**src/rtl/fetch_sequencer_if.sv**
```systemverilog
// Fetch sequencer bus bundle: branch redirect, instruction memory port and
// decode-side valid/ready handshake.
//   master : the fetch sequencer (drives imem_req/imem_addr and instr_*)
//   slave  : the surrounding core (branch unit, memory, decode)
interface fetch_sequencer_if #(
    parameter int unsigned PC_WIDTH    = 32,
    parameter int unsigned INSTR_WIDTH = 32
);
    logic                   PCsrc;
    logic [PC_WIDTH-1:0]    br_pc;
    logic [PC_WIDTH-1:0]    ImmOp;
    logic                   imem_req;
    logic [PC_WIDTH-1:0]    imem_addr;
    logic                   imem_gnt;
    logic                   imem_rvalid;
    logic [INSTR_WIDTH-1:0] imem_rdata;
    logic                   instr_valid;
    logic                   instr_ready;
    logic [INSTR_WIDTH-1:0] instr;
    logic [PC_WIDTH-1:0]    instr_pc;

    modport master (
        input  PCsrc, br_pc, ImmOp, imem_gnt, imem_rvalid, imem_rdata, instr_ready,
        output imem_req, imem_addr, instr_valid, instr, instr_pc
    );

    modport slave (
        output PCsrc, br_pc, ImmOp, imem_gnt, imem_rvalid, imem_rdata, instr_ready,
        input  imem_req, imem_addr, instr_valid, instr, instr_pc
    );
endinterface

```
**src/rtl/fetch_sequencer.sv**
```systemverilog
// Fetch sequencer: owns the fetch PC, issues one instruction-memory request at
// a time and hands each instruction plus its PC to decode. Taken-branch
// redirects reload the PC and squash any wrong-path fetch in flight.
// Ports:
//   clk  - rising-edge clock
//   rst  - asynchronous active-low reset
//   bus  - fetch_sequencer_if.master (redirect in, imem req/gnt/rvalid,
//          decode instr/instr_pc/valid/ready)
module fetch_sequencer #(
    parameter int unsigned          PC_WIDTH    = 32,
    parameter int unsigned          INSTR_WIDTH = 32,
    parameter logic [PC_WIDTH-1:0]  RESET_PC    = '0
) (
    input  logic                clk,
    input  logic                rst,
    fetch_sequencer_if.master   bus
);

    typedef enum logic [1:0] {
        S_IDLE = 2'd0,
        S_REQ  = 2'd1,
        S_WAIT = 2'd2
    } state_t;

    state_t                 r_state;
    logic [PC_WIDTH-1:0]    r_fetch_pc;
    logic [PC_WIDTH-1:0]    r_req_addr;   // address presented/granted for the current request
    logic                   r_hold;       // request was presented last cycle and not granted
    logic                   r_kill;       // drop the next response
    logic                   r_instr_valid;
    logic [INSTR_WIDTH-1:0] r_instr;
    logic [PC_WIDTH-1:0]    r_instr_pc;

    logic                   w_req;
    logic [PC_WIDTH-1:0]    w_addr;
    logic [PC_WIDTH-1:0]    w_sum;
    logic [PC_WIDTH-1:0]    w_target;
    logic                   w_resp;
    logic                   w_load;

    // Request path depends only on state, held address, fetch_pc and instr_ready.
    // An ungranted request stays asserted so its address cannot be withdrawn.
    always_comb begin
        w_req    = (r_state == S_REQ) && (r_hold || !r_instr_valid || bus.instr_ready);
        w_addr   = r_hold ? r_req_addr : r_fetch_pc;
        w_sum    = bus.br_pc + bus.ImmOp;
        w_target = {w_sum[PC_WIDTH-1:2], 2'b00};
        w_resp   = (r_state == S_WAIT) && bus.imem_rvalid;
        w_load   = w_resp && !r_kill && !bus.PCsrc;
    end

    assign bus.imem_req    = w_req;
    assign bus.imem_addr   = w_addr;
    assign bus.instr_valid = r_instr_valid;
    assign bus.instr       = r_instr;
    assign bus.instr_pc    = r_instr_pc;

    // State machine, PC, kill flag and decode output register.
    always_ff @(posedge clk or negedge rst) begin
        if (!rst) begin
            r_state       <= S_IDLE;
            r_fetch_pc    <= RESET_PC;
            r_req_addr    <= RESET_PC;
            r_hold        <= 1'b0;
            r_kill        <= 1'b0;
            r_instr_valid <= 1'b0;
            r_instr       <= '0;
            r_instr_pc    <= RESET_PC;
        end else begin
            case (r_state)
                S_IDLE:  r_state <= S_REQ;
                S_REQ:   if (w_req && bus.imem_gnt) r_state <= S_WAIT;
                S_WAIT:  if (bus.imem_rvalid) r_state <= S_REQ;
                default: r_state <= S_IDLE;
            endcase

            r_hold <= w_req && !bus.imem_gnt;
            if (w_req) begin
                r_req_addr <= w_addr;
            end

            if (bus.PCsrc) begin
                r_fetch_pc <= w_target;
            end else if (w_load) begin
                r_fetch_pc <= r_fetch_pc + PC_WIDTH'(4);
            end

            // A redirect kills whatever is or will be outstanding; a response
            // arriving alongside the redirect is simply dropped instead.
            if (w_resp) begin
                r_kill <= 1'b0;
            end else if (bus.PCsrc && ((r_state == S_WAIT) || w_req)) begin
                r_kill <= 1'b1;
            end

            if (w_load) begin
                r_instr_valid <= 1'b1;
                r_instr       <= bus.imem_rdata;
                r_instr_pc    <= r_req_addr;
            end else if (bus.PCsrc || (r_instr_valid && bus.instr_ready)) begin
                r_instr_valid <= 1'b0;
            end
        end
    end

endmodule

```
**src/flat_wrapper.sv**
```systemverilog
// flat-port wrapper written by rule: the top's interface ports become plain ports
module fetch_sequencer_flat 
#(
    parameter int unsigned          PC_WIDTH    = 32,
    parameter int unsigned          INSTR_WIDTH = 32,
    parameter logic [PC_WIDTH-1:0]  RESET_PC    = '0
)
  (clk, rst, bus_PCsrc, bus_br_pc, bus_ImmOp, bus_imem_gnt, bus_imem_rvalid, bus_imem_rdata, bus_instr_ready, bus_imem_req, bus_imem_addr, bus_instr_valid, bus_instr, bus_instr_pc);
  fetch_sequencer_if #(.PC_WIDTH(PC_WIDTH), .INSTR_WIDTH(INSTR_WIDTH)) bus_i ();
  input  logic clk;
  input  logic rst;
  input wire logic [$bits(bus_i.PCsrc)-1:0] bus_PCsrc;
  input wire logic [$bits(bus_i.br_pc)-1:0] bus_br_pc;
  input wire logic [$bits(bus_i.ImmOp)-1:0] bus_ImmOp;
  input wire logic [$bits(bus_i.imem_gnt)-1:0] bus_imem_gnt;
  input wire logic [$bits(bus_i.imem_rvalid)-1:0] bus_imem_rvalid;
  input wire logic [$bits(bus_i.imem_rdata)-1:0] bus_imem_rdata;
  input wire logic [$bits(bus_i.instr_ready)-1:0] bus_instr_ready;
  output wire logic [$bits(bus_i.imem_req)-1:0] bus_imem_req;
  output wire logic [$bits(bus_i.imem_addr)-1:0] bus_imem_addr;
  output wire logic [$bits(bus_i.instr_valid)-1:0] bus_instr_valid;
  output wire logic [$bits(bus_i.instr)-1:0] bus_instr;
  output wire logic [$bits(bus_i.instr_pc)-1:0] bus_instr_pc;
  assign bus_i.PCsrc = bus_PCsrc;
  assign bus_i.br_pc = bus_br_pc;
  assign bus_i.ImmOp = bus_ImmOp;
  assign bus_i.imem_gnt = bus_imem_gnt;
  assign bus_i.imem_rvalid = bus_imem_rvalid;
  assign bus_i.imem_rdata = bus_imem_rdata;
  assign bus_i.instr_ready = bus_instr_ready;
  assign bus_imem_req = bus_i.imem_req;
  assign bus_imem_addr = bus_i.imem_addr;
  assign bus_instr_valid = bus_i.instr_valid;
  assign bus_instr = bus_i.instr;
  assign bus_instr_pc = bus_i.instr_pc;
  fetch_sequencer #(.PC_WIDTH(PC_WIDTH), .INSTR_WIDTH(INSTR_WIDTH), .RESET_PC(RESET_PC)) u_core (.clk(clk), .rst(rst), .bus(bus_i));
endmodule
```
**config.mk**
```make
export PLATFORM = asap7
export DESIGN_NAME = fetch_sequencer_flat
export DESIGN_NICKNAME = d
export VERILOG_FILES = /design/src/rtl/fetch_sequencer_if.sv /design/src/rtl/fetch_sequencer.sv /design/src/flat_wrapper.sv
export SDC_FILE = /design/constraint.sdc
export NUM_CORES = 1
export LEC_CHECK = 0
export ABC_AREA = 1
export BUFFER_PORTS_ARGS = -buffer_cell BUFx2_ASAP7_75t_R
export CAP_MARGIN = 20
export CORE_MARGIN = 2
export CORE_UTILIZATION = 55
export CORNER = BC
export DETAILED_ROUTE_END_ITERATION = 10
export PLACE_DENSITY = 0.84
export SYNTH_ARGS = -nofsm -noshare
export SYNTH_HDL_FRONTEND = slang
export SYNTH_SLANG_ARGS = --single-unit
```
**constraint.sdc**
```tcl
# times in ps, capacitances in fF
create_clock -name clk -period 390 [get_ports clk]
set_input_delay 58.5 -clock clk [delete_from_list [all_inputs] [get_ports clk]]
set_output_delay 58.5 -clock clk [all_outputs]
set_load 2 [all_outputs]
```
**asap7_excerpts/config.mk**
```make
# From asap7/config.mk (excerpt)
# A value set with ?= is a default, which the design's own settings replace.
export DONT_USE_CELLS          = *x1p*_ASAP7* *xp*_ASAP7*
export DONT_USE_CELLS          += SDF* ICG*
export IO_PLACER_H             ?= M4
export IO_PLACER_V             ?= M5
export PLACE_DENSITY ?= 0.60
export MIN_ROUTING_LAYER       ?= M2
export MIN_CLK_ROUTING_LAYER   ?= M4
export MAX_ROUTING_LAYER       ?= M7
```
**asap7_excerpts/tech.lef**
```lef
# From asap7/lef/asap7_tech_1x_201209.lef (excerpt)
LAYER M2
  TYPE ROUTING ;
  DIRECTION HORIZONTAL ;
  WIDTH 0.018 ;
  PITCH 0.045 0.036 ;
END M2
LAYER M3
  TYPE ROUTING ;
  DIRECTION VERTICAL ;
  PITCH 0.036 ;
  WIDTH 0.018 ;
END M3
LAYER M4
  TYPE ROUTING ;
  DIRECTION HORIZONTAL ;
  PITCH 0.048 ;
  WIDTH 0.024 ;
END M4
LAYER M5
  TYPE ROUTING ;
  DIRECTION VERTICAL ;
  PITCH 0.048 ;
  WIDTH 0.024 ;
END M5
LAYER M6
  TYPE ROUTING ;
  DIRECTION HORIZONTAL ;
  PITCH 0.064 ;
  WIDTH 0.032 ;
END M6
LAYER M7
  TYPE ROUTING ;
  DIRECTION VERTICAL ;
  PITCH 0.064 ;
  WIDTH 0.032 ;
  TYPE ROUTING ;
  DIRECTION VERTICAL ;
END M7
# From asap7/lef/asap7sc7p5t_28_R_1x_220121a.lef (excerpt)
SITE asap7sc7p5t
  CLASS CORE ;
  SIZE 0.054 BY 0.270 ;
END asap7sc7p5t
```
**asap7_excerpts/setRC.tcl**
```tcl
# From asap7/setRC.tcl (excerpt)
# kohm/um and fF/um, for estimates until the routed wires are extracted.
set_layer_rc -layer M2 -resistance 4.62311E-02 -capacitance 1.84542E-01
set_layer_rc -layer M3 -resistance 3.63251E-02 -capacitance 1.53955E-01
set_layer_rc -layer M4 -resistance 2.03083E-02 -capacitance 1.89434E-01
set_layer_rc -layer M5 -resistance 1.93005E-02 -capacitance 1.71593E-01
set_layer_rc -layer M6 -resistance 1.18619E-02 -capacitance 1.76146E-01
set_layer_rc -layer M7 -resistance 1.25311E-02 -capacitance 1.47030E-01
set_wire_rc -signal -resistance 3.23151E-02 -capacitance 1.73323E-01
set_wire_rc -clock -resistance 5.13971E-02 -capacitance 1.44549E-01
```
**asap7_excerpts/cells.lib**
```liberty
/* Parts of the Liberty data used for synthesis and timing (excerpt, values as in the source). It
   holds, for a selection of cell families, the type with the most total area after synthesis of the
   first run. Some cells of the worst setup path after synthesis of the first run are included.
   Delay tables are given for some arcs of that path. The other tables are samples, cut to their
   first index points. All files have the units and conditions of the first. Everything else is left
   out. */
/* asap7/lib/NLDM/asap7sc7p5t_AO_RVT_FF_nldm_211120.lib.gz */
library (asap7sc7p5t_AO_RVT_FF_nldm_211120) {
  delay_model : table_lookup;
  capacitive_load_unit (1,ff);
  leakage_power_unit : "1pW";
  time_unit : "1ps";
  voltage_unit : "1V";
  nom_temperature : 0;
  nom_voltage : 0.77;
  operating_conditions (PVT_0P77V_0C) {
    process : 1;
    temperature : 0;
    voltage : 0.77;
  }
  lu_table_template (delay_template_7x7_x1) {
    variable_1 : input_net_transition;
    variable_2 : total_output_net_capacitance;
  }
  cell (AO21x1_ASAP7_75t_R) {
    area : 0.08748;
    leakage_power () {
      value : 82.0151;
    }
    pin (Y) {
      direction : output;
      function : "(A1 * A2) + (B)";
    }
    pin (A1) {
      direction : input;
      capacitance : 0.620008;
    }
    pin (A2) {
      direction : input;
      capacitance : 0.634173;
    }
    pin (B) {
      direction : input;
      capacitance : 0.634463;
    }
  }
  cell (AOI21x1_ASAP7_75t_R) {
    area : 0.11664;
    pin (Y) {
      direction : output;
      function : "(!A1 * !B) + (!A2 * !B)";
      timing () {
        related_pin : "A2";
        timing_sense : negative_unate;
        timing_type : combinational;
        cell_fall (delay_template_7x7_x1) {
          index_1 ("5, 10, 20, 40, 80, 160, 320");
          index_2 ("0.36, 0.72, 1.44, 2.88, 5.76, 11.52, 23.04");
          values ( \
            "5.28739, 6.04325, 7.53782, 10.4532, 16.2292, 27.7124, 50.6482", \
            "6.09042, 6.92913, 8.51255, 11.4528, 17.2284, 28.7081, 51.6415", \
            "7.27869, 8.257, 10.0469, 13.3079, 19.2672, 30.7599, 53.7138", \
            "8.80713, 10.0276, 12.2812, 16.0728, 22.8223, 34.6304, 57.8211", \
            "10.6259, 12.1806, 15.0858, 19.9442, 28.0086, 41.7777, 65.9898", \
            "12.4408, 14.5163, 18.3379, 24.6605, 35.0639, 52.0002, 79.5006", \
            "13.6855, 16.3585, 21.3921, 29.8121, 43.5337, 65.3478, 99.3846" \
          );
        }
      }
    }
    pin (A1) {
      direction : input;
      capacitance : 1.23979;
    }
    pin (A2) {
      direction : input;
      capacitance : 1.08977;
    }
    pin (B) {
      direction : input;
      capacitance : 1.24162;
    }
  }
}
/* asap7/lib/NLDM/asap7sc7p5t_INVBUF_RVT_FF_nldm_220122.lib.gz */
library (asap7sc7p5t_INVBUF_RVT_FF_nldm_211120) {
  lu_table_template (delay_template_7x7_x1) {
    variable_1 : input_net_transition;
    variable_2 : total_output_net_capacitance;
  }
  cell (INVx1_ASAP7_75t_R) {
    area : 0.04374;
    leakage_power () {
      value : 32.6162;
    }
    pin (Y) {
      direction : output;
      function : "!A";
      timing () {
        related_pin : "A";
        timing_sense : negative_unate;
        timing_type : combinational;
        cell_fall (delay_template_7x7_x1) {
          index_1 ("5, 10, 20, 40, 80, 160, 320");
          index_2 ("0.72, 1.44, 2.88, 5.76, 11.52, 23.04, 46.08");
          values ( \
            "4.69356, 6.37879, 9.72935, 16.3992, 29.7051, 56.2699, 109.458", \
            "5.91043, 7.93671, 11.3697, 17.9746, 31.2557, 57.8164, 110.967", \
            "7.4414, 10.1602, 14.3589, 21.2492, 34.4354, 61.0358, 114.182", \
            "9.35102, 13.0167, 18.6943, 27.2499, 40.9069, 67.4718, 120.526", \
            "11.6061, 16.525, 24.021, 35.6269, 53.035, 80.1167, 133.667", \
            "14.0438, 20.6049, 30.6629, 45.8437, 69.4384, 104.651, 159.314", \
            "15.9662, 24.7547, 38.2493, 58.9832, 90.5531, 137.12, 207.424" \
          );
        }
      }
    }
    pin (A) {
      direction : input;
      capacitance : 0.683716;
    }
  }
}
/* asap7/lib/NLDM/asap7sc7p5t_SIMPLE_RVT_FF_nldm_211120.lib.gz */
library (asap7sc7p5t_SIMPLE_RVT_FF_nldm_250407) {
  cell (NAND2x1_ASAP7_75t_R) {
    area : 0.08748;
    cell_leakage_power : 73.0228;
    leakage_power () {
      value : 73.0228;
    }
    pin (Y) {
      direction : output;
      function : "(!A) + (!B)";
    }
    pin (A) {
      direction : input;
      capacitance : 1.07898;
    }
    pin (B) {
      direction : input;
      capacitance : 1.08055;
    }
  }
  cell (NOR2x1_ASAP7_75t_R) {
    area : 0.08748;
    cell_leakage_power : 45.8729;
    leakage_power () {
      value : 45.8729;
    }
    pin (Y) {
      direction : output;
      function : "(!A * !B)";
    }
    pin (A) {
      direction : input;
      capacitance : 1.08944;
    }
    pin (B) {
      direction : input;
      capacitance : 1.10419;
    }
  }
}
/* asap7/lib/NLDM/asap7sc7p5t_SEQ_RVT_FF_nldm_220123.lib */
library (asap7sc7p5t_SEQ_RVT_FF_nldm_220123) {
  power_lut_template (passive_power_template_7x1) {
    variable_1 : input_transition_time;
  }
  cell (DFFASRHQNx1_ASAP7_75t_R) {
    area : 0.37908;
    leakage_power () {
      value : 190.671;
    }
    pin (QN) {
      direction : output;
      function : "IQN";
    }
    pin (CLK) {
      direction : input;
      capacitance : 0.503152;
      internal_power () {
        when : "(!D * !RESETN * !SETN * !QN)";
        rise_power (passive_power_template_7x1) {
          index_1 ("5, 10, 20");
          values ( \
            "0.3345, 0.32966, 0.324972" \
          );
        }
      }
    }
    pin (D) {
      direction : input;
      capacitance : 0.623429;
    }
    pin (RESETN) {
      direction : input;
      capacitance : 0.802909;
    }
    pin (SETN) {
      direction : input;
      capacitance : 1.16446;
    }
    ff (IQN,IQNN) {
      clear : "!SETN";
      clocked_on : "CLK";
      next_state : "!D";
      preset : "!RESETN";
    }
  }
}
```
**After elaboration in Yosys (flattened, before gate mapping)**

Index checks and enable logic that the tools add are counted.

- Bits in registers: 133
- Bits in latches: 0
- Memory bits (writable): 0
- ROM bits: 0
- Input port bits: 102
- Output and inout bits: 98
- Word-level logic and storage cells: 45
- Memories kept: 0

- $add $sub $neg: 2
- Multiply operators: 0
- Divide/modulo/power cells: 0
- $lt $le $gt $ge: 0
- Equal/unequal tests: 4
- Shift operators: 0
- Multiplexer cells: 10
- Bitwise operators: 0
- Reductions and logical operators: 21

Operators by type and width:

| kind | number |
|---|---|
| 32-bit two-way mux | 3 |
| 32-bit by 3-bit adder with 32-bit output (second input constant) | 1 |
| 32-bit adder | 1 |
| 1-bit logical AND | 8 |
| 2-bit one-hot mux with 3 select lines | 1 |
| 2-bit nonzero test | 3 |
| 1-bit zero test | 4 |
| 1-bit logical OR | 4 |
| 1-bit two-way mux | 4 |
| 2-bit two-way mux | 2 |
| 2-bit inequality test (second input constant) | 2 |
| 2-bit by 1-bit equality test with 1-bit output (second input constant) | 1 |
| 2-bit equality test (second input constant) | 1 |
| 2-bit zero test | 1 |
| 2-bit AND reduction | 1 |

**Logic depth before layout (Yosys ltp)**

Gate-level depths: netlist of the first run.

- Word-level depth: 8
- Gate-level depth with buffers: 12
- Depth with buffers taken out: 12

**Worst setup path after synthesis of the first run**

Ideal clock, no wire load.

- Path kind: input-to-reg
- From: in bus_br_pc[11]
- To: reg u_core.r_fetch_pc[27]
- Setup time: 15.1 ps
- Data arrival time: 198.1 ps
- Required time: 374.9 ps
- Path slack: 176.9 ps
- Stages: 12
- Buffers on the path: 0
- Path through: XNOR2x2 > NOR2x2 > NAND2x2 > INVx2 > NAND2x2 > NOR2x1 > INVx1 > AOI21x1 > NOR2x1 > NAND2x1 > AOI21x1 > OAI21x1

- Word-level cells in the longest chain between the ends: 2

Ends and longest elaborated chain:

| what | line | text |
|---|---|---|
| from (decl) | flat_wrapper.sv:13 | `input wire logic [$bits(bus_i.br_pc)-1:0] bus_br_pc;` |
| 32-bit adder | fetch_sequencer.sv:46 | `w_sum = bus.br_pc + bus.ImmOp;` |
| 32-bit two-way mux | fetch_sequencer.sv:82 | `if (bus.PCsrc) begin` |
| to (signal assigned) | fetch_sequencer.sv:83 | `r_fetch_pc <= w_target;` |
| to (signal assigned) | fetch_sequencer.sv:85 | `r_fetch_pc <= r_fetch_pc + PC_WIDTH'(4);` |
| to (decl) | fetch_sequencer.sv:26 | `logic [PC_WIDTH-1:0] r_fetch_pc;` |

No other way between the ends.
A chain may end at the register's enable or synchronous reset.

**Worst setup path after layout of the first run**

- From: reg u_core.r_hold
- To: out bus_imem_addr[24]

- Word-level cells in the longest chain between the ends: 1

Ends and longest elaborated chain:

| what | line | text |
|---|---|---|
| from (decl) | fetch_sequencer.sv:28 | `logic r_hold;` |
| from (signal assigned) | fetch_sequencer.sv:77 | `r_hold <= w_req && !bus.imem_gnt;` |
| 32-bit two-way mux | fetch_sequencer.sv:45 | `w_addr = r_hold ? r_req_addr : r_fetch_pc;` |
| to (decl) | flat_wrapper.sv:20 | `output wire logic [$bits(bus_i.imem_addr)-1:0] bus_imem_addr;` |

No other way between the ends.

**Use of the excerpt's cells after synthesis of the first run**

Cells by type:

| cell | number | total area (um2) |
|---|---|---|
| DFFASRHQNx1 | 131 | 49.659 |
| NOR2x1 | 216 | 18.896 |
| AO21x1 | 162 | 14.172 |
| AOI21x1 | 102 | 11.897 |
| NAND2x1 | 86 | 7.523 |
| INVx1 | 156 | 6.823 |
| other types (32) | 285 | 33.199 |
| total | 1138 | 142.170 |

**Worst setup path after synthesis of the first run, arc by arc**

Ideal clock, no wire load.

- Path kind: input-to-reg
- Input arrival: 58.5 ps

Arc by arc:

| cell | timing arc | edges | slew at the input (ps) | load (fF) | arc delay (ps) | output arrival (ps) |
|---|---|---|---|---|---|---|
| XNOR2x2 | B -> Y | rise -> fall | 0.0 | 6.80 | 31.5 | 90.0 |
| NOR2x2 | B -> Y | fall -> rise | 21.6 | 4.82 | 15.4 | 105.4 |
| NAND2x2 | A -> Y | rise -> fall | 20.6 | 2.55 | 9.1 | 114.5 |
| INVx2 | A -> Y | fall -> rise | 13.7 | 4.44 | 11.7 | 126.3 |
| NAND2x2 | B -> Y | rise -> fall | 16.1 | 2.33 | 8.5 | 134.8 |
| NOR2x1 | B -> Y | fall -> rise | 10.7 | 0.68 | 7.4 | 142.2 |
| INVx1 | A -> Y | rise -> fall | 9.0 | 1.24 | 7.1 | 149.2 |
| AOI21x1 | B -> Y | fall -> rise | 8.5 | 2.18 | 12.5 | 161.7 |
| NOR2x1 | B -> Y | rise -> fall | 19.3 | 1.08 | 10.0 | 171.7 |
| NAND2x1 | B -> Y | fall -> rise | 11.8 | 1.09 | 9.4 | 181.0 |
| AOI21x1 | A2 -> Y | rise -> fall | 12.2 | 1.08 | 8.0 | 189.0 |
| OAI21x1 | A2 -> Y | fall -> rise | 12.8 | 0.62 | 9.0 | 198.1 |

- Data arrival time: 198.1 ps
- Required time: 374.9 ps
- Path slack: 176.9 ps

==> run metrics, run 1 <==
clk root buf=BUFx4; WL per Instance=1.90 um; core area=roughly 250 um2; Worst-path clk slew=13 ps; Yosys reg bits=131; Die Area=between 400 and 500 um2; grt total ovfl=0; relative slew slack=between 50% and 60%; kind of critical path=register to output port; actual slew at the worst max-slew pin=149 ps; post-route cell area=170 um2; total vias in the final route=~10k; CTS Sinks=131; M4 WL=306 um; Post-Syn Instances=1138; worst path cell trace=BUFx3, NOR2x1, AO21x1, BUFx2; Tot GR Track Use=9.12%; Final #Nets=approximately 1.6k; post-route clock period utilization=79.5%; slowest CP cell=BUFx3; total detailed-routing wirelength=3.02 mm; post-route ant nets=0; DP Area=164 um2; PortBufs=199; Hold Crit Start=bus_imem_gnt; hold path depth=2; Top FF cell, synth=DFFASRHQNx1; drt via density=around 6.6; Fin. Hold Viols=0; total negative slack=0 ps; CTS H-Tree Depth=4; Num CTS Buffers=17; Setup-failing EPs final=0; RSZ-0062 raised after global routing=false; M3 routed WL=1.49 mm; area fraction of the dominant cell type after synthesis=34.9%; n_diodes=0; power per cell area=15200 mW/mm2; Fmax=3220 MHz; DRC Markers=0; Iter 0 DRT Violations=178; Pre-Repair DR Iteration Count=4; clock latency on the worst-skew pair=62 ps; gp weighted congestion=0.579; WHS=approximately 7.6 ps; post-route minimum period=~310 ps; Reg-to-Reg End=u_core.bus.instr_pc[23]; die width=20.1 um; layout cell share with drive strength beyond 1=26.4%; Critical Path RT=approximately 330 ps; Critical Path Start Type=register; main area contributors after synthesis=DFFASRHQNx1, NOR2x1, AO21x1; max-slew violations=0; die height=20.1 um; most common cell in the netlist=NOR2x1; status=complete, no violations; Max Buffers Root-to-Sink=2; Synth async-reset ratio=100%; synth warn=1; final worst slack=around 80 ps; Syn Area/Cell=0.125 um2; cell taking the most area after synthesis=DFFASRHQNx1; max-cap violations=0; Distinct cells, synth=38; synth-to-layout area growth=19.3%; Worst Path Buf+Inv=2; num ports=200; dpl hpwl=2.52 mm; first-pass GRT wire length=4.90 mm; wl on M2=between 1 and 1.5 mm; CTS tree=done; HP Class=input port to register; Clock Skew=4.79 ps; delay-heaviest family, CP=buffers and inverters; Syn Std Cell Area=142 um2; Initial Utilization=56.8%; Hold EP=u_core.r_hold; VDD IR max=8.56 mV; Site Rows=58; sequential area share after synthesis=about a third; Commonest cells post-synth=NOR2x1, AO21x1, INVx1, DFFASRHQNx1, AOI21x1; worst path arrival time=252 ps; CP max FO=slightly above 60; Critical Path Max Stage Delay=57 ps; Tot Pwr=0.00257 W; crit path capture type=output port; start of the worst register-to-register path=u_core.r_state[1]; vias in the first global route=9770; Placement Setup Slack=~120 ps; pin count of the biggest net entering global routing=72; leakage power=86.1 nW; worst reg2reg path depth=8; postcts setup bufs=0; Register-to-Register Setup Slack=119 ps
-- final cells by class --
class,count,area [um2]
Clock inverter,14,2.20
Multi-Input combinational cell,799,81.7
Clock buffer,18,3.44
Tie cell,131,5.73
Fill cell,1359,80.8
Tap cell,116,3.38
Inverter,167,7.46
Sequential cell,131,49.7
Timing Repair Buffer,210,15.9
-- metrics by stage --
step,cells,utilization [%]
2_1_floorplan,1268,-
3_3_place_gp,1552,65.3
3_5_place_dp,1552,65.3
4_1_cts,1584,67.6
5_1_grt,1586,67.7
6_report,1586,67.7
-- state kept, by name (all words and copies together), names as in the netlist --
register                cells
u_core.bus.instr           32
u_core.bus.instr_pc        32
u_core.bus.instr_valid      1
u_core.r_fetch_pc          30
u_core.r_hold               1
u_core.r_kill               1
u_core.r_req_addr          32
u_core.r_state              2
-- layer usage --
metal,vias to the layer above,track usage (%)
M3,605,18.5
M2,5538,20.4
M5,2,2.73
M6,0,0
M4,136,2.88
M1,4123,-
M7,-,0
-- worst register-to-register path, delay by kind of cell, from the launching register on --
| family | cells | stage delay, ps |
|---|---|---|
| flip-flops | 1 | 42 |
| buffers and inverters | 3 | 51 |
| AND/OR/NAND/NOR | 4 | 147 |
| AO/OA/AOI/OAI | 1 | 14 |
-- layout by cell type (no fill, tap or decap), types with 27 or more instances in the layout --
cell type	instances
BUFx2	200
OAI21x1	54
AOI21x1	102
TIEHIx1	131
NOR2x1	216
AO21x1	162
DFFASRHQNx1	131
XNOR2x2	27
AND2x2	31
INVx1	156
NAND2x1	86
-- logic make-up after synthesis --
family                    Yosys count  share of synthesized area (%)
xor gates and xnor gates           46                           5.23
buffers and inverters             207                           7.56
other                               1                         0.0308
AOI/OAI and AO/OA                 351                           25.5
and+or+nand+nor                   402                           26.8
DFF                               131                           34.9
-- power by group --
group / switching [W] / leakage (nW) / internal, W / total (W)
clock: 0.000241 / 4.37 / 0.000272 / 0.000513
combinational: 0.000632 / 66.6 / 0.000529 / 0.00116
sequential: 0.000167 / 15.2 / 0.000729 / 0.000897
-- worst max-delay path by stage --
stage                                from                 endpoint  slack (ps)  depth (start not counted)
after floorplan             bus_br_pc[11]    u_core.r_fetch_pc[27]         177                         12
after global placement    bus_imem_rvalid  u_core.bus.instr_pc[27]         125                          8
after detailed placement  bus_imem_rvalid  u_core.bus.instr_pc[28]         124                          8
after CTS                   u_core.r_hold         bus_imem_addr[7]          83                          5
after global routing        u_core.r_hold        bus_imem_addr[29]          72                          4
final                       u_core.r_hold        bus_imem_addr[24]          80                          4
-- timing repair --
action | 4_1_cts | 5_1_grt
hold endpoints to repair | 0 | 1
resized for setup | 0 | 0
hold buffers | 0 | 1
Note: power is estimated with default switching activity, not from simulation.
==> inputs of run 2 (changes only) <==
--- a/config.mk
+++ b/config.mk
@@ -9,10 +9,10 @@
 export BUFFER_PORTS_ARGS = -buffer_cell BUFx2_ASAP7_75t_R
 export CAP_MARGIN = 20
 export CORE_MARGIN = 2
-export CORE_UTILIZATION = 55
+export CORE_UTILIZATION = 52
 export CORNER = BC
 export DETAILED_ROUTE_END_ITERATION = 10
-export PLACE_DENSITY = 0.84
+export PLACE_DENSITY = 0.83
 export SYNTH_ARGS = -nofsm -noshare
 export SYNTH_HDL_FRONTEND = slang
 export SYNTH_SLANG_ARGS = --single-unit
==> constraint.sdc (replaced) <==
# times in ps, capacitances in fF
create_clock -name clk -period 280 [get_ports clk]
set_input_delay 42 -clock clk [delete_from_list [all_inputs] [get_ports clk]]
set_output_delay 42 -clock clk [all_outputs]
set_load 2 [all_outputs]
==> run 2 against run 1 <==
Routed wire length rose by 1.7%; sequential power rose by 39%; total power rose by 43%; final area rose by 1.6%; via count rose by 2.0%; core utilization fell by 3.2 points; worst setup slack got worse by 58 ps; sequential share of layout area fell by 0.47 points; die area rose by 4.6%; largest power group unchanged.
==> run metrics, run 2 (same netlist as run 1, synthesis figures left out) <==
worst reg2reg path depth=7; relative slew slack=between 60 and 70%; total negative slack=0 ps; first-pass GRT wire length=around 4.9 mm; total detailed-routing wirelength=3.07 mm; start of the worst register-to-register path=u_core.r_fetch_pc[2]; Final #Nets=about 1.6k; commonest non-fill, non-tap cells in the layout=BUFx2, NOR2x1, AO21x1; actual slew at the worst max-slew pin=103 ps; Initial Utilization=a little over half; n_diodes=0; hold path depth=3; power per cell area=21300 mW/mm2; post-route clock period utilization=between 90% and 100%; grt total ovfl=0; max-cap violations=0; VDD IR max=approximately 13 mV; Tot GR Track Use=8.70%; RSZ-0062 raised after global routing=false; Hold EP=u_core.bus.instr[8]; core area=267 um2; WL per Instance=1.89 um; gp weighted congestion=0.560; post-cts gate resize count=0; die height=20.5 um; Setup-failing EPs final=0; final worst slack=approximately 22 ps; Iter 0 DRT Violations=roughly 260; die width=20.5 um; Critical Path RT=between 200 and 250 ps; CTS tree=done; CTS Sinks=between 100 and 150; fin util=64.6%; Post-Layout Cell Count=1628; num ports=200; max-slew violations=0; CP max FO=50; Max Buffers Root-to-Sink=2; layout cell share with drive strength beyond 1=28.2%; most common cell after layout, fill and taps aside=BUFx2; Multi-input gate area=81.7 um2; Placement Setup Slack=41.0 ps; synth-to-layout area growth=21.2%; Site Rows=60; Pre-Repair DR Iteration Count=4; PortBufs=199; Critical Path Start Type=register; drt via density=between 6 and 7; fillers=1420; worst path arrival time=roughly 220 ps; crit path capture type=output port; wl on M2=1.10 mm; Hold Crit Start=bus_imem_rdata[8]; status=complete, no violations; M4 WL=roughly 300 um; post-route ant nets=0; clock latency on the worst-skew pair=roughly 62 ps; vias in the first global route=9900; Reg-to-Reg End=u_core.r_fetch_pc[24]; leakage power=88.5 nW; Post-Place Cells=approximately 1.6k; Register-to-Register Setup Slack=~33 ps; kind of critical path=register to output port; Die Area=422 um2; Worst-path clk slew=around 14 ps; M3 routed WL=1.51 mm; total vias in the final route=around 11k; DRC Markers=0; Fmax=3880 MHz; Seq. cell area=49.7 um2; CTS H-Tree Depth=4; pin count of the biggest net entering global routing=80; dpl hpwl=around 2.5 mm; clk root buf=BUFx4; Fin. Hold Viols=0; post-route minimum period=258 ps; Clock Skew=4.72 ps; Num CTS Buffers=17; HP Class=input port to register
==> run 2: cell types whose count changed in the layout (fill, tap and decap cells not counted) <==
cell | before | now
BUFx2 | 200 | 234
BUFx3 | 6 | 11
BUFx12 | 0 | 4
BUFx8 | 0 | 2
CKINVDCx5p33 | 3 | 1
INVx4 | 5 | 3
BUFx16f | 1 | 0
CKINVDCx8 | 1 | 0
INVx5 | 4 | 3
==> run 2: power by group <==
part	total [W]	internal (W)	leakage (nW)	switching, W
registers	0.00125	0.00102	15.2	0.000233
logic	0.00164	0.000744	68.3	0.000892
clock network	0.000789	0.000483	5.01	0.000306
total	0.00367	0.00224	88.5	0.00143
==> run 2: final cells by class <==
cell class	count	area share (%)
Inverter	167	4.33
Tie cell	131	3.33
Clock buffer	23	2.70
Clock inverter	8	0.558
Timing Repair Buffer	249	10.8
Multi-Input combinational cell	799	47.4
Sequential cell	131	28.8
Tap cell	120	2.03
==> run 2: layer usage <==
| layer | GRT usage [%] | vias up |
|---|---|---|
| M1 | - | 4200 |
| M2 | 19.4 | 5679 |
| M3 | 17.5 | 591 |
| M4 | 2.70 | 142 |
| M5 | 3.01 | 2 |
| M6 | 0 | 0 |
| M7 | 0 | - |
==> run 2: stage by stage <==
step	hold WS [ps]	power [W]	instance area (um2)
final	3.56	0.00367	172
after detailed placement	43.5	0.00289	164
after CTS	0.789	0.00368	172
after global routing	0.352	0.00380	172
after global placement	42.2	0.00286	164
after floorplan	25.1	0.00246	148
==> run 2: repair_timing <==
| item | CTS | global route |
|---|---|---|
| endpoints found under the hold margin | 68 | 5 |
| setup buffers | 0 | 1 |
| endpoints found under the setup margin | 0 | 6 |
| hold buffers | 34 | 2 |
==> run 2: critical path, cell delays in order (launching register included) <==
cell and delay [ps]:
DFFASRHQNx1 48, BUFx6f 28, NOR2x1 18, AO21x1 21, BUFx2 17
==> run 2: worst max path at each step <==
stage	endpoint	startpoint	cells past startpoint	slack (ps)
2_1_floorplan	u_core.r_fetch_pc[24]	u_core.r_fetch_pc[2]	9	70
3_3_place_gp	u_core.r_fetch_pc[24]	u_core.r_fetch_pc[7]	7	43
3_5_place_dp	u_core.r_fetch_pc[24]	u_core.r_fetch_pc[7]	7	41
4_1_cts	bus_imem_addr[30]	u_core.r_hold	4	14
5_1_grt	bus_imem_addr[28]	u_core.r_hold	4	13
6_report	bus_imem_addr[28]	u_core.r_hold	4	22
